==> src/rtl/sha256_pkg.sv <==
// sha256_pkg: shared constants and helper functions for the SHA-256 stream core.
// Optional SHA224_EN macro adds the SHA-224 initial hash value.
package sha256_pkg;

  // FSM encoding kept as plain constants so older blocks can compare against them
  typedef logic [1:0] state_t;
  localparam state_t S_IDLE   = 2'd0;
  localparam state_t S_ROUNDS = 2'd1;
  localparam state_t S_UPDATE = 2'd2;
  localparam state_t S_OUT    = 2'd3;

  // Index 0 is H0 / working var a, so the packed value maps straight onto out_hash
  typedef logic [0:7][31:0] hash_t;

  localparam hash_t SHA256_IV = {
    32'h6a09e667, 32'hbb67ae85, 32'h3c6ef372, 32'ha54ff53a,
    32'h510e527f, 32'h9b05688c, 32'h1f83d9ab, 32'h5be0cd19};

`ifdef SHA224_EN
  localparam hash_t SHA224_IV = {
    32'hc1059ed8, 32'h367cd507, 32'h3070dd17, 32'hf70e5939,
    32'hffc00b31, 32'h68581511, 32'h64f98fa7, 32'hbefa4fa4};
`endif

  localparam logic [31:0] K [64] = '{
    32'h428a2f98, 32'h71374491, 32'hb5c0fbcf, 32'he9b5dba5, 32'h3956c25b, 32'h59f111f1, 32'h923f82a4, 32'hab1c5ed5,
    32'hd807aa98, 32'h12835b01, 32'h243185be, 32'h550c7dc3, 32'h72be5d74, 32'h80deb1fe, 32'h9bdc06a7, 32'hc19bf174,
    32'he49b69c1, 32'hefbe4786, 32'h0fc19dc6, 32'h240ca1cc, 32'h2de92c6f, 32'h4a7484aa, 32'h5cb0a9dc, 32'h76f988da,
    32'h983e5152, 32'ha831c66d, 32'hb00327c8, 32'hbf597fc7, 32'hc6e00bf3, 32'hd5a79147, 32'h06ca6351, 32'h14292967,
    32'h27b70a85, 32'h2e1b2138, 32'h4d2c6dfc, 32'h53380d13, 32'h650a7354, 32'h766a0abb, 32'h81c2c92e, 32'h92722c85,
    32'ha2bfe8a1, 32'ha81a664b, 32'hc24b8b70, 32'hc76c51a3, 32'hd192e819, 32'hd6990624, 32'hf40e3585, 32'h106aa070,
    32'h19a4c116, 32'h1e376c08, 32'h2748774c, 32'h34b0bcb5, 32'h391c0cb3, 32'h4ed8aa4a, 32'h5b9cca4f, 32'h682e6ff3,
    32'h748f82ee, 32'h78a5636f, 32'h84c87814, 32'h8cc70208, 32'h90befffa, 32'ha4506ceb, 32'hbef9a3f7, 32'hc67178f2};

  function automatic logic [31:0] rotr(input logic [31:0] x, input int n);
    return (x >> n) | (x << (32 - n));
  endfunction

  function automatic logic [31:0] big_sigma0(input logic [31:0] x);
    return rotr(x, 2) ^ rotr(x, 13) ^ rotr(x, 22);
  endfunction

  function automatic logic [31:0] big_sigma1(input logic [31:0] x);
    return rotr(x, 6) ^ rotr(x, 11) ^ rotr(x, 25);
  endfunction

  function automatic logic [31:0] small_sigma0(input logic [31:0] x);
    return rotr(x, 7) ^ rotr(x, 18) ^ (x >> 3);
  endfunction

  function automatic logic [31:0] small_sigma1(input logic [31:0] x);
    return rotr(x, 17) ^ rotr(x, 19) ^ (x >> 10);
  endfunction

  function automatic logic [31:0] ch(input logic [31:0] x, input logic [31:0] y, input logic [31:0] z);
    return (x & y) ^ (~x & z);
  endfunction

  function automatic logic [31:0] maj(input logic [31:0] x, input logic [31:0] y, input logic [31:0] z);
    return (x & y) ^ (x & z) ^ (y & z);
  endfunction

endpackage

==> src/rtl/sha256_round.sv <==
// sha256_round: one combinational SHA-256 compression round.
// Chained ROUNDS_PER_CYCLE deep inside sha256_stream_core.
module sha256_round
  import sha256_pkg::*;
(
  input  logic [31:0] i_a,
  input  logic [31:0] i_b,
  input  logic [31:0] i_c,
  input  logic [31:0] i_d,
  input  logic [31:0] i_e,
  input  logic [31:0] i_f,
  input  logic [31:0] i_g,
  input  logic [31:0] i_h,
  input  logic [31:0] i_k,
  input  logic [31:0] i_w,
  output logic [31:0] o_a,
  output logic [31:0] o_b,
  output logic [31:0] o_c,
  output logic [31:0] o_d,
  output logic [31:0] o_e,
  output logic [31:0] o_f,
  output logic [31:0] o_g,
  output logic [31:0] o_h
);
  logic [31:0] w_t1, w_t2;

  // The two temporaries of the round; everything else is a register rename
  always_comb begin
    w_t1 = i_h + big_sigma1(i_e) + ch(i_e, i_f, i_g) + i_k + i_w;
    w_t2 = big_sigma0(i_a) + maj(i_a, i_b, i_c);
  end

  assign o_a = w_t1 + w_t2;
  assign o_b = i_a;
  assign o_c = i_b;
  assign o_d = i_c;
  assign o_e = i_d + w_t1;
  assign o_f = i_e;
  assign o_g = i_f;
  assign o_h = i_g;
endmodule

==> src/rtl/sha256_stream_core.sv <==
// sha256_stream_core: streaming SHA-256 over pre-padded 512-bit blocks with
// intermediate-hash chaining, valid/ready on both sides and a rolling 16-word
// message schedule. ROUNDS_PER_CYCLE (1/2/4) rounds are evaluated per clock.
// Optional SHA224_EN macro adds in_mode224 for SHA-224 digests.
module sha256_stream_core
  import sha256_pkg::*;
#(
  parameter int ROUNDS_PER_CYCLE = 1
) (
  input  logic         clk,
  input  logic         rst,
  input  logic         ena,
  input  logic         in_valid,
  output logic         in_ready,
  input  logic [511:0] in_block,
  input  logic         in_first,
  input  logic         in_last,
`ifdef SHA224_EN
  input  logic         in_mode224,
`endif
  output logic         out_valid,
  input  logic         out_ready,
  output logic [255:0] out_hash,
  output logic         busy
);
  localparam int NROUND_CYC = 64 / ROUNDS_PER_CYCLE;
  localparam logic [5:0] LAST_CYC = 6'(NROUND_CYC - 1);

  if (!(ROUNDS_PER_CYCLE == 1 || ROUNDS_PER_CYCLE == 2 || ROUNDS_PER_CYCLE == 4)) begin : g_bad_rpc
    $error("sha256_stream_core: ROUNDS_PER_CYCLE must be 1, 2 or 4");
  end

  state_t            r_state;
  logic [5:0]        r_cnt;
  hash_t             r_h;
  hash_t             r_wv;
  logic [0:15][31:0] r_w;
  logic              r_last;
  logic              r_out_valid;
  logic [255:0]      r_out_hash;

  hash_t             w_iv;
  hash_t             w_sum;
  logic [255:0]      w_digest;
  logic [31:0]       w_ext [0:15+ROUNDS_PER_CYCLE];
  logic [0:15][31:0] w_w_nxt;
  hash_t             w_st [0:ROUNDS_PER_CYCLE];

`ifdef SHA224_EN
  logic r_mode224;
  logic w_mode;
  // Mode is latched with the first block, later blocks reuse it
  assign w_mode   = in_first ? in_mode224 : r_mode224;
  assign w_iv     = w_mode ? SHA224_IV : SHA256_IV;
  assign w_digest = r_mode224 ? {w_sum[0:6], 32'h0} : w_sum;
`else
  assign w_iv     = SHA256_IV;
  assign w_digest = w_sum;
`endif

  // Extend the window by ROUNDS_PER_CYCLE words; later new words depend on
  // earlier ones from the same cycle, so they are built in order
  always_comb begin
    for (int i = 0; i < 16; i++) w_ext[i] = r_w[i];
    for (int j = 0; j < ROUNDS_PER_CYCLE; j++)
      w_ext[16+j] = small_sigma1(w_ext[14+j]) + w_ext[9+j] + small_sigma0(w_ext[1+j]) + w_ext[j];
    for (int i = 0; i < 16; i++) w_w_nxt[i] = w_ext[i+ROUNDS_PER_CYCLE];
  end

  // Chaining sum H + working vars, used by the update state
  always_comb begin
    for (int i = 0; i < 8; i++) w_sum[i] = r_h[i] + r_wv[i];
  end

  assign w_st[0] = r_wv;

  for (genvar g = 0; g < ROUNDS_PER_CYCLE; g++) begin : g_rnd
    logic [31:0] w_k;
    logic [31:0] w_na, w_nb, w_nc, w_nd, w_ne, w_nf, w_ng, w_nh;
    assign w_k = K[r_cnt * 6'(ROUNDS_PER_CYCLE) + 6'(g)];
    sha256_round u_rnd (
      .i_a(w_st[g][0]), .i_b(w_st[g][1]), .i_c(w_st[g][2]), .i_d(w_st[g][3]),
      .i_e(w_st[g][4]), .i_f(w_st[g][5]), .i_g(w_st[g][6]), .i_h(w_st[g][7]),
      .i_k(w_k), .i_w(w_ext[g]),
      .o_a(w_na), .o_b(w_nb), .o_c(w_nc), .o_d(w_nd),
      .o_e(w_ne), .o_f(w_nf), .o_g(w_ng), .o_h(w_nh)
    );
    assign w_st[g+1] = {w_na, w_nb, w_nc, w_nd, w_ne, w_nf, w_ng, w_nh};
  end

  // Control FSM plus all datapath registers; ena low freezes everything
  always_ff @(posedge clk) begin
    if (rst) begin
      r_state     <= S_IDLE;
      r_cnt       <= '0;
      r_h         <= SHA256_IV;
      r_wv        <= '0;
      r_w         <= '0;
      r_last      <= 1'b0;
      r_out_valid <= 1'b0;
      r_out_hash  <= '0;
`ifdef SHA224_EN
      r_mode224   <= 1'b0;
`endif
    end else if (ena) begin
      case (r_state)
        S_IDLE: begin
          if (in_valid) begin
            r_wv    <= in_first ? w_iv : r_h;
            if (in_first) r_h <= w_iv;
`ifdef SHA224_EN
            if (in_first) r_mode224 <= in_mode224;
`endif
            r_w     <= in_block;
            r_last  <= in_last;
            r_cnt   <= '0;
            r_state <= S_ROUNDS;
          end
        end
        S_ROUNDS: begin
          r_wv <= w_st[ROUNDS_PER_CYCLE];
          r_w  <= w_w_nxt;
          if (r_cnt == LAST_CYC) begin
            r_cnt   <= '0;
            r_state <= S_UPDATE;
          end else begin
            r_cnt <= r_cnt + 6'd1;
          end
        end
        S_UPDATE: begin
          r_h <= w_sum;
          if (r_last) begin
            r_out_hash  <= w_digest;
            r_out_valid <= 1'b1;
            r_state     <= S_OUT;
          end else begin
            r_state <= S_IDLE;
          end
        end
        S_OUT: begin
          if (out_ready) begin
            r_out_valid <= 1'b0;
            r_state     <= S_IDLE;
          end
        end
        default: r_state <= S_IDLE;
      endcase
    end
  end

  assign in_ready  = ena && (r_state == S_IDLE);
  assign busy      = (r_state != S_IDLE);
  assign out_valid = r_out_valid;
  assign out_hash  = r_out_hash;
endmodule

==> config.mk <==
export PLATFORM = asap7
export DESIGN_NAME = sha256_stream_core
export DESIGN_NICKNAME = d
export VERILOG_FILES = /design/src/rtl/sha256_pkg.sv /design/src/rtl/sha256_round.sv /design/src/rtl/sha256_stream_core.sv
export SDC_FILE = /design/constraint.sdc
export NUM_CORES = 2
export LEC_CHECK = 0
export BUFFER_PORTS_ARGS = -buffer_cell BUFx2_ASAP7_75t_R
export CORE_MARGIN = 0.5
export CORE_UTILIZATION = 46
export CORNER = TC
export DETAILED_ROUTE_END_ITERATION = 8
export PLACE_DENSITY = 0.73
export SYNTH_ARGS = -nofsm -noshare
export SYNTH_HDL_FRONTEND = slang
export SYNTH_SLANG_ARGS = --single-unit
==> constraint.sdc <==
# times in ps, capacitances in fF
create_clock -name clk -period 1619 [get_ports clk]
set_input_delay 80.95 -clock clk [delete_from_list [all_inputs] [get_ports clk]]
set_output_delay 80.95 -clock clk [all_outputs]
set_load 10 [all_outputs]
* Word level (Yosys, flattened, before mapping) *
Memories as Yosys holds them, arrays and structs flattened.
Index checks and enable logic that the tools add are counted.

operators by class
  equal/unequal tests = 8
  multiplexer cells = 19
  add/sub/neg operators = 19
  reduce and logical (&&, ||, !) cells = 12
  magnitude comparators = 1
  bitwise logic cells = 28

operator list
  kind                                  number
  one-hot mux 256 bit (2 select lines)  2
  one-hot mux 512 bit (2 select lines)  1
  adder 32 bit                          18
  2-to-1 mux 256 bit                    2
  2-to-1 mux 512 bit                    1
  XOR 32 bit                            9
  AND 32 bit                            5
  2-to-1 mux 32 bit                     2
  NOT 32 bit                            1
  OR 10 x 32 -> 32 bit                  1
  OR 13 x 32 -> 32 bit                  1
  OR 14 x 32 -> 32 bit                  1
  OR 15 x 32 -> 32 bit                  1
  OR 19 x 32 -> 32 bit                  1
  OR 21 x 32 -> 32 bit                  1
  OR 25 x 32 -> 32 bit                  1
  OR 26 x 32 -> 32 bit                  1
  OR 30 x 32 -> 32 bit                  1
  OR 7 x 32 -> 32 bit                   1
  XOR 32 x 22 -> 32 bit                 1
  XOR 32 x 29 -> 32 bit                 1
  2-to-1 mux 6 bit                      2
  one-hot mux 6 bit (2 select lines)    1
  AND reduction 3 bit                   4
  other kinds (15)                      27

word-level totals
  memory bits (read-only) = 2048
  output and inout port bits = 259
  input port bits = 519
  logic and storage cells = 125
  memories = 1
  bits in registers = 1290

memories
  memory            depth  width  read ports  clocked after Yosys merged registers in  write ports  line                      RTL
  (name not given)  64     32     1           0                                        0            sha256_stream_core.sv:80  assign w_k = K[r_cnt * 6'(ROUNDS_PER_CYCLE) + 6'(g)];

* Logic depth before layout (Yosys ltp) *
  depth in word-level cells = 9
  depth in mapped cells = 36
  gate-level depth less buffers = 34

* Cells and area by module *
Synthesis repeated with hierarchy kept, for this count alone.

unflattened totals
  cell total of the unflattened synthesis = 10645
  area total of the unflattened synthesis = 1361.845 µm²

modules (own cells, without submodules)
  module              instances  area each (µm²)  sequential area each (µm²)  cells an instance
  sha256_stream_core  1          1199.380         376.164                     9198
  sha256_round        1          162.465          0.000                       1447

* Worst setup path after synthesis *
OpenSTA, ideal clock, no wires.

  kind = register to register
  start point = register r_cnt[1]
  end point = register r_wv[255] in the netlist's numbering
  data arrival time = 1236.8 ps
  setup time = 20.1 ps
  stages on the path, launching flop included = 37
  path buffers = 6
  required time = 1598.9 ps
  clock period less this slack = 1256.9 ps
  setup slack = 362.1 ps
  cells stage by stage = DFFHQNx1 > BUFx3 > BUFx2 > BUFx2 > BUFx2 > BUFx2 > BUFx2 > OA21x2 > OR3x1 > FAx1 > AND4x2 > AOI21x1 > INVx2 > FAx1 > INVx1 > MAJx2 > OA21x2 > AO21x1 > AO21x1 > AND2x2 > XNOR2x2 > INVx1 > FAx1 > XOR2x2 > OR3x1 > OR3x1 > AO32x1 > OA211x2 > OR3x1 > AO21x1 > AO222x2 > AND3x1 > OA21x2 > MAJx2 > MAJx2 > XNOR2x2 > OA211x2

on the way
  word-level cells in the longest chain between the ends = 8

ends and longest elaborated chain
  element                                                line                       RTL
  from (decl)                                            sha256_stream_core.sv:34   logic [5:0] r_cnt;
  from (signal assigned)                                 sha256_stream_core.sv:127  r_cnt <= r_cnt + 6'd1;
  NOT 6 -> 7 bit (implied by the code)                   sha256_stream_core.sv:80
  memory (64 x 32 bit)                                   n/a
  2-to-1 mux 32 bit (implied by the code) (2 in series)  sha256_stream_core.sv:80
  adder 32 bit (2 in series)                             sha256_round.sv:29         w_t1 = i_h + big_sigma1(i_e) + ch(i_e, i_f, i_g) + i_k + i_w;
  adder 32 bit                                           sha256_round.sv:33         assign o_a = w_t1 + w_t2;
  one-hot mux 256 bit (2 select lines)                   sha256_stream_core.sv:106  case (r_state)
  to (signal assigned)                                   sha256_stream_core.sv:109  r_wv <= in_first ? w_iv : r_h;
  to (signal assigned)                                   sha256_stream_core.sv:121  r_wv <= w_st[ROUNDS_PER_CYCLE];
  to (decl)                                              sha256_stream_core.sv:36   hash_t r_wv;

Every way passes these cells. The select of a mux whose other input is x is not followed.
A chain may end at the register's enable or synchronous reset.

* Worst setup path in the final report *
  start point = register r_cnt[4]
  end point = register r_wv[255] in the netlist's numbering

Same word-level chain as after synthesis.

==> reports/qor.yml <==
sta:
  tightest_slew_ps: 543
  fin_setup_tns_ps: 0
  rsz0062_at_grt: "false"
  hold_slack_ps: 14.4
  slew-limit-headroom_pct: -69.7
  setup_viol: 0
  fmax_mhz: 685
  finalCriticalPeriod_ps: 1459
  post-route-period-util_pct: 90.1
  report.final.slew_viol_count: 189
  final_hold_viol_count: 0
  fin_worst_skew_ps: 14.7
yosys:
  yosysSeqAreaShare_pct: 28.9
  synth-xor-area-share_pct: 11.4
  synth-compound-area-share_pct: 28.5
  synth_cells: 9768
  synth_comb_area_leader: "compound AO/OA/AOI/OAI gates"
  yosysWarnings: 1
  synth_nets: 10500
  synth-simple-area-share_pct: 17.1
  synthArstFlopShare_pct: 0
  avgSynthCellArea_sq_um: 0.133
  ys.flop_type: "DFFHQNx1"
  synth-seq-cells: 1290
  syn_area_sq_um: 1300
  yosysUniqueCellTypes: 49
  synthAdderAreaFrac_pct: 6.33
grt:
  grt.total_usage_pct: 15.1
  grt_overflow: 0
  grt_pass1_vias: 85400
  grt_pass1_wl_mm: 54.5
  grt_max_degree: 217
clock_tree:
  clockRootBuffer: "BUFx16f"
  cts_tree: "done"
  clock_sinks: 1290
  clk_pin_slew_ps: 16
  cts_buffers: 76
  clk_latency_ps: 110
  cts_max_path_buffers: 3
  cts_resized: 0
  htree_levels: 3
critical_path:
  max_stage_delay_ps: 129
  r2r_end: "r_wv[255]"
  r2r_start: "r_cnt[4]"
  rrSetupSlack_ps: 160
  arrival_ps: 1548
  r2r_cells: 30
  path_class: "reg -> reg"
  worstPathRequired_ps: 1707
  slowest_stage: "INVx1"
  worstSetupStartpointType: "flop"
  critPathCaptureType: "flop"
  cp_max_fo: 24
placed_design:
  dp_hpwl_mm: 28.7
  gp_congestion: 0.654
  numPortBuffers: 777
  dpl.cell_count: 10400
detailed_routing:
  drc: 0
  finalWirelength_mm: 38.7
  detail_route.first_pass.iterations: 6
  drtAntennaViolNets: 0
  num_vias: 97700
  drt_iter0_markers: 3117
  wl_per_cell_microns: 3.62
  routed_via_density: 9.14
layout:
  drive_above_1_share_pct: 46.6
  final_cells: 10700
  layout.nets: 10800
  syn_to_final_growth_pct: 6.37
  antenna_cells: 0
min_path:
  min-delay-start: "in_block[456]"
  worstHoldPathCells: 4
  hp-class: "in -> reg"
  holdPathEnd: "r_w[456]"
power:
  internal_power_mw: 4.03
  p_sw_mw: 3.15
  p_leak_nw: 1270
  p_clk_share_pct: 13.0
  power.density_nw_per_um2: 5190
  swShare_pct: 43.9
  p_total_mw: 7.18
  irDropWorstVdd_mv: 8.25
  comb_power_share_pct: 70.8
  p_seq_share_pct: 16.3
die:
  die_width_microns: 54.2
  std_cell_rows: 196
  io_pins: 778
  start_util_pct: 46.3
  dieArea_sq_um: 2930
  core_area_sq_um: 2810
  dieHeight_microns: 54.2
run_status:
  status: "finished, violations left"
  violations: "slew limit"
run:
  maxCapViolations: 0
routing by layer:
layer / up-vias / routed length [microns] / GRT usage [%]
M2: 54000 / 12600 / 33.0
M5: 31 / 1510 / 3.64
M3: 8499 / 18500 / 30.3
M4: 992 / 6100 / 6.89
M1: 34200 / - / -
M7: - / 2 / 0.00560
M6: 4 / 28 / 0.0650
stage by stage:
stage / setup slack, ps / util, % / area [sq um]
5_1_grt: 145 / 49.2 / 1380
4_1_cts: 196 / 49.1 / 1380
3_3_place_gp: 232 / 47.1 / 1320
3_5_place_dp: 201 / 47.1 / 1320
6_report: 160 / 49.2 / 1380
2_1_floorplan: 362 / - / 1300
kinds of logic (layout without fill, tap and decap cells):
logic type / Yosys count / in the layout
buffers and inverters: 1702 / 2037
AO/OA/AOI/OAI: 2834 / 2834
flip-flops: 1290 / 1290
XOR/XNOR: 926 / 926
AND/OR/NAND/NOR: 2510 / 2510
adder cells (fa/ha/maj): 506 / 506
how the worst max path moves through the flow:
stage                      to  startpoint  cells past startpoint
finish              r_wv[255]    r_cnt[4]                     30
detailed placement  r_wv[255]    r_cnt[4]                     30
floorplan           r_wv[255]    r_cnt[1]                     36
CTS                 r_wv[255]    r_cnt[4]                     30
global placement    r_wv[255]    r_cnt[4]                     30
global route        r_wv[255]    r_cnt[4]                     30
synthesized netlist by cell type, types with 3 or more instances:
library cell | n | area, sq um
DFFHQNx1 | 1290 | 376
NAND2x1 | 966 | 84.5
INVx1 | 861 | 37.7
BUFx2 | 829 | 60.4
OA211x2 | 767 | 89.5
XNOR2x2 | 645 | 103
NOR2x1 | 515 | 45.1
AOI211x1 | 418 | 73.1
AND2x2 | 413 | 36.1
OA21x2 | 396 | 40.4
AO21x1 | 344 | 30.1
OA222x2 | 342 | 59.8
MAJx2 | 289 | 37.9
XOR2x2 | 280 | 44.9
OR2x2 | 267 | 23.4
FAx1 | 217 | 44.3
OR3x1 | 143 | 12.5
AO32x1 | 109 | 12.7
AND3x1 | 107 | 9.36
AOI21x1 | 83 | 9.68
OAI21x1 | 73 | 8.51
AO221x1 | 58 | 8.46
OA22x2 | 54 | 7.87
AO22x1 | 53 | 6.95
AOI22x1 | 41 | 5.98
OR4x1 | 40 | 4.08
OAI22x1 | 34 | 4.96
AND4x1 | 25 | 2.55
OA31x2 | 25 | 5.47
AO222x2 | 12 | 2.10
NAND3x1 | 12 | 1.92
AO31x2 | 8 | 1.87
NOR3x1 | 8 | 1.28
AO211x2 | 6 | 1.40
OR5x1 | 6 | 0.700
BUFx6f | 5 | 0.729
AND5x1 | 4 | 0.467
AOI221x1 | 4 | 0.816
OA33x2 | 4 | 0.583
BUFx3 | 3 | 0.262
BUFx4 | 3 | 0.306
cells in the final DEF (no fill, tap or decap), types with 54 or more instances in the layout:
cell and count:
AO32x1 109, INVx1 856, OAI21x1 73, MAJx2 289, OR2x2 267, BUFx24 82
AOI21x1 83, AOI211x1 418, XOR2x2 280, OA211x2 767, AO221x1 58, DFFHQNx1 1284
BUFx2 938, OA21x2 396, OA22x2 54, NAND2x1 965, AND3x1 107, NOR2x1 515
AND2x2 413, BUFx3 64, FAx1 217, AO21x1 343, XNOR2x2 645, OR3x1 143
OA222x2 342
final cells by class:
| type | count | area [sq um] |
|---|---|---|
| fill | 13200 | 1430 |
| tap | 590 | 17.2 |
| multi-input combinational | 6776 | 824 |
| inverter | 862 | 37.8 |
| clock buffer | 111 | 39.0 |
| timing repair buffer | 1036 | 82.5 |
| clock inverter | 28 | 5.48 |
| sequential | 1290 | 376 |
sequential cells by signal (all words and copies together) (netlist names):
signal	count
r_w	512
r_wv	256
out_hash	256
r_cnt	6
out_valid	1
r_h	256
r_last	1
r_state	2
power by group through the flow:
stage | Combinational [mW] | Sequential (mW) | Clock [mW]
after floorplan | 4.46 | 1.11 | 0
after global placement | 4.95 | 1.19 | 0
after detailed placement | 5.01 | 1.19 | 0
after CTS | 5.03 | 1.16 | 0.930
after global routing | 5.23 | 1.17 | 0.958
final | 5.08 | 1.17 | 0.931
repair_timing:
action,in CTS,in global routing
hold buffers,157,0
endpoints found under the hold margin,163,0
setup buffers,0,0
critical path: cells and delay by family (launching register included):
family	cells	cell delay, ps
buffers and inverters	2	149
and+or+nand+nor	11	416
AOI/OAI and AO/OA	11	364
DFF	1	127
adders and majority gates	4	281
xor gates and xnor gates	2	89
No activity file was read; power rests on OpenSTA's default activity.
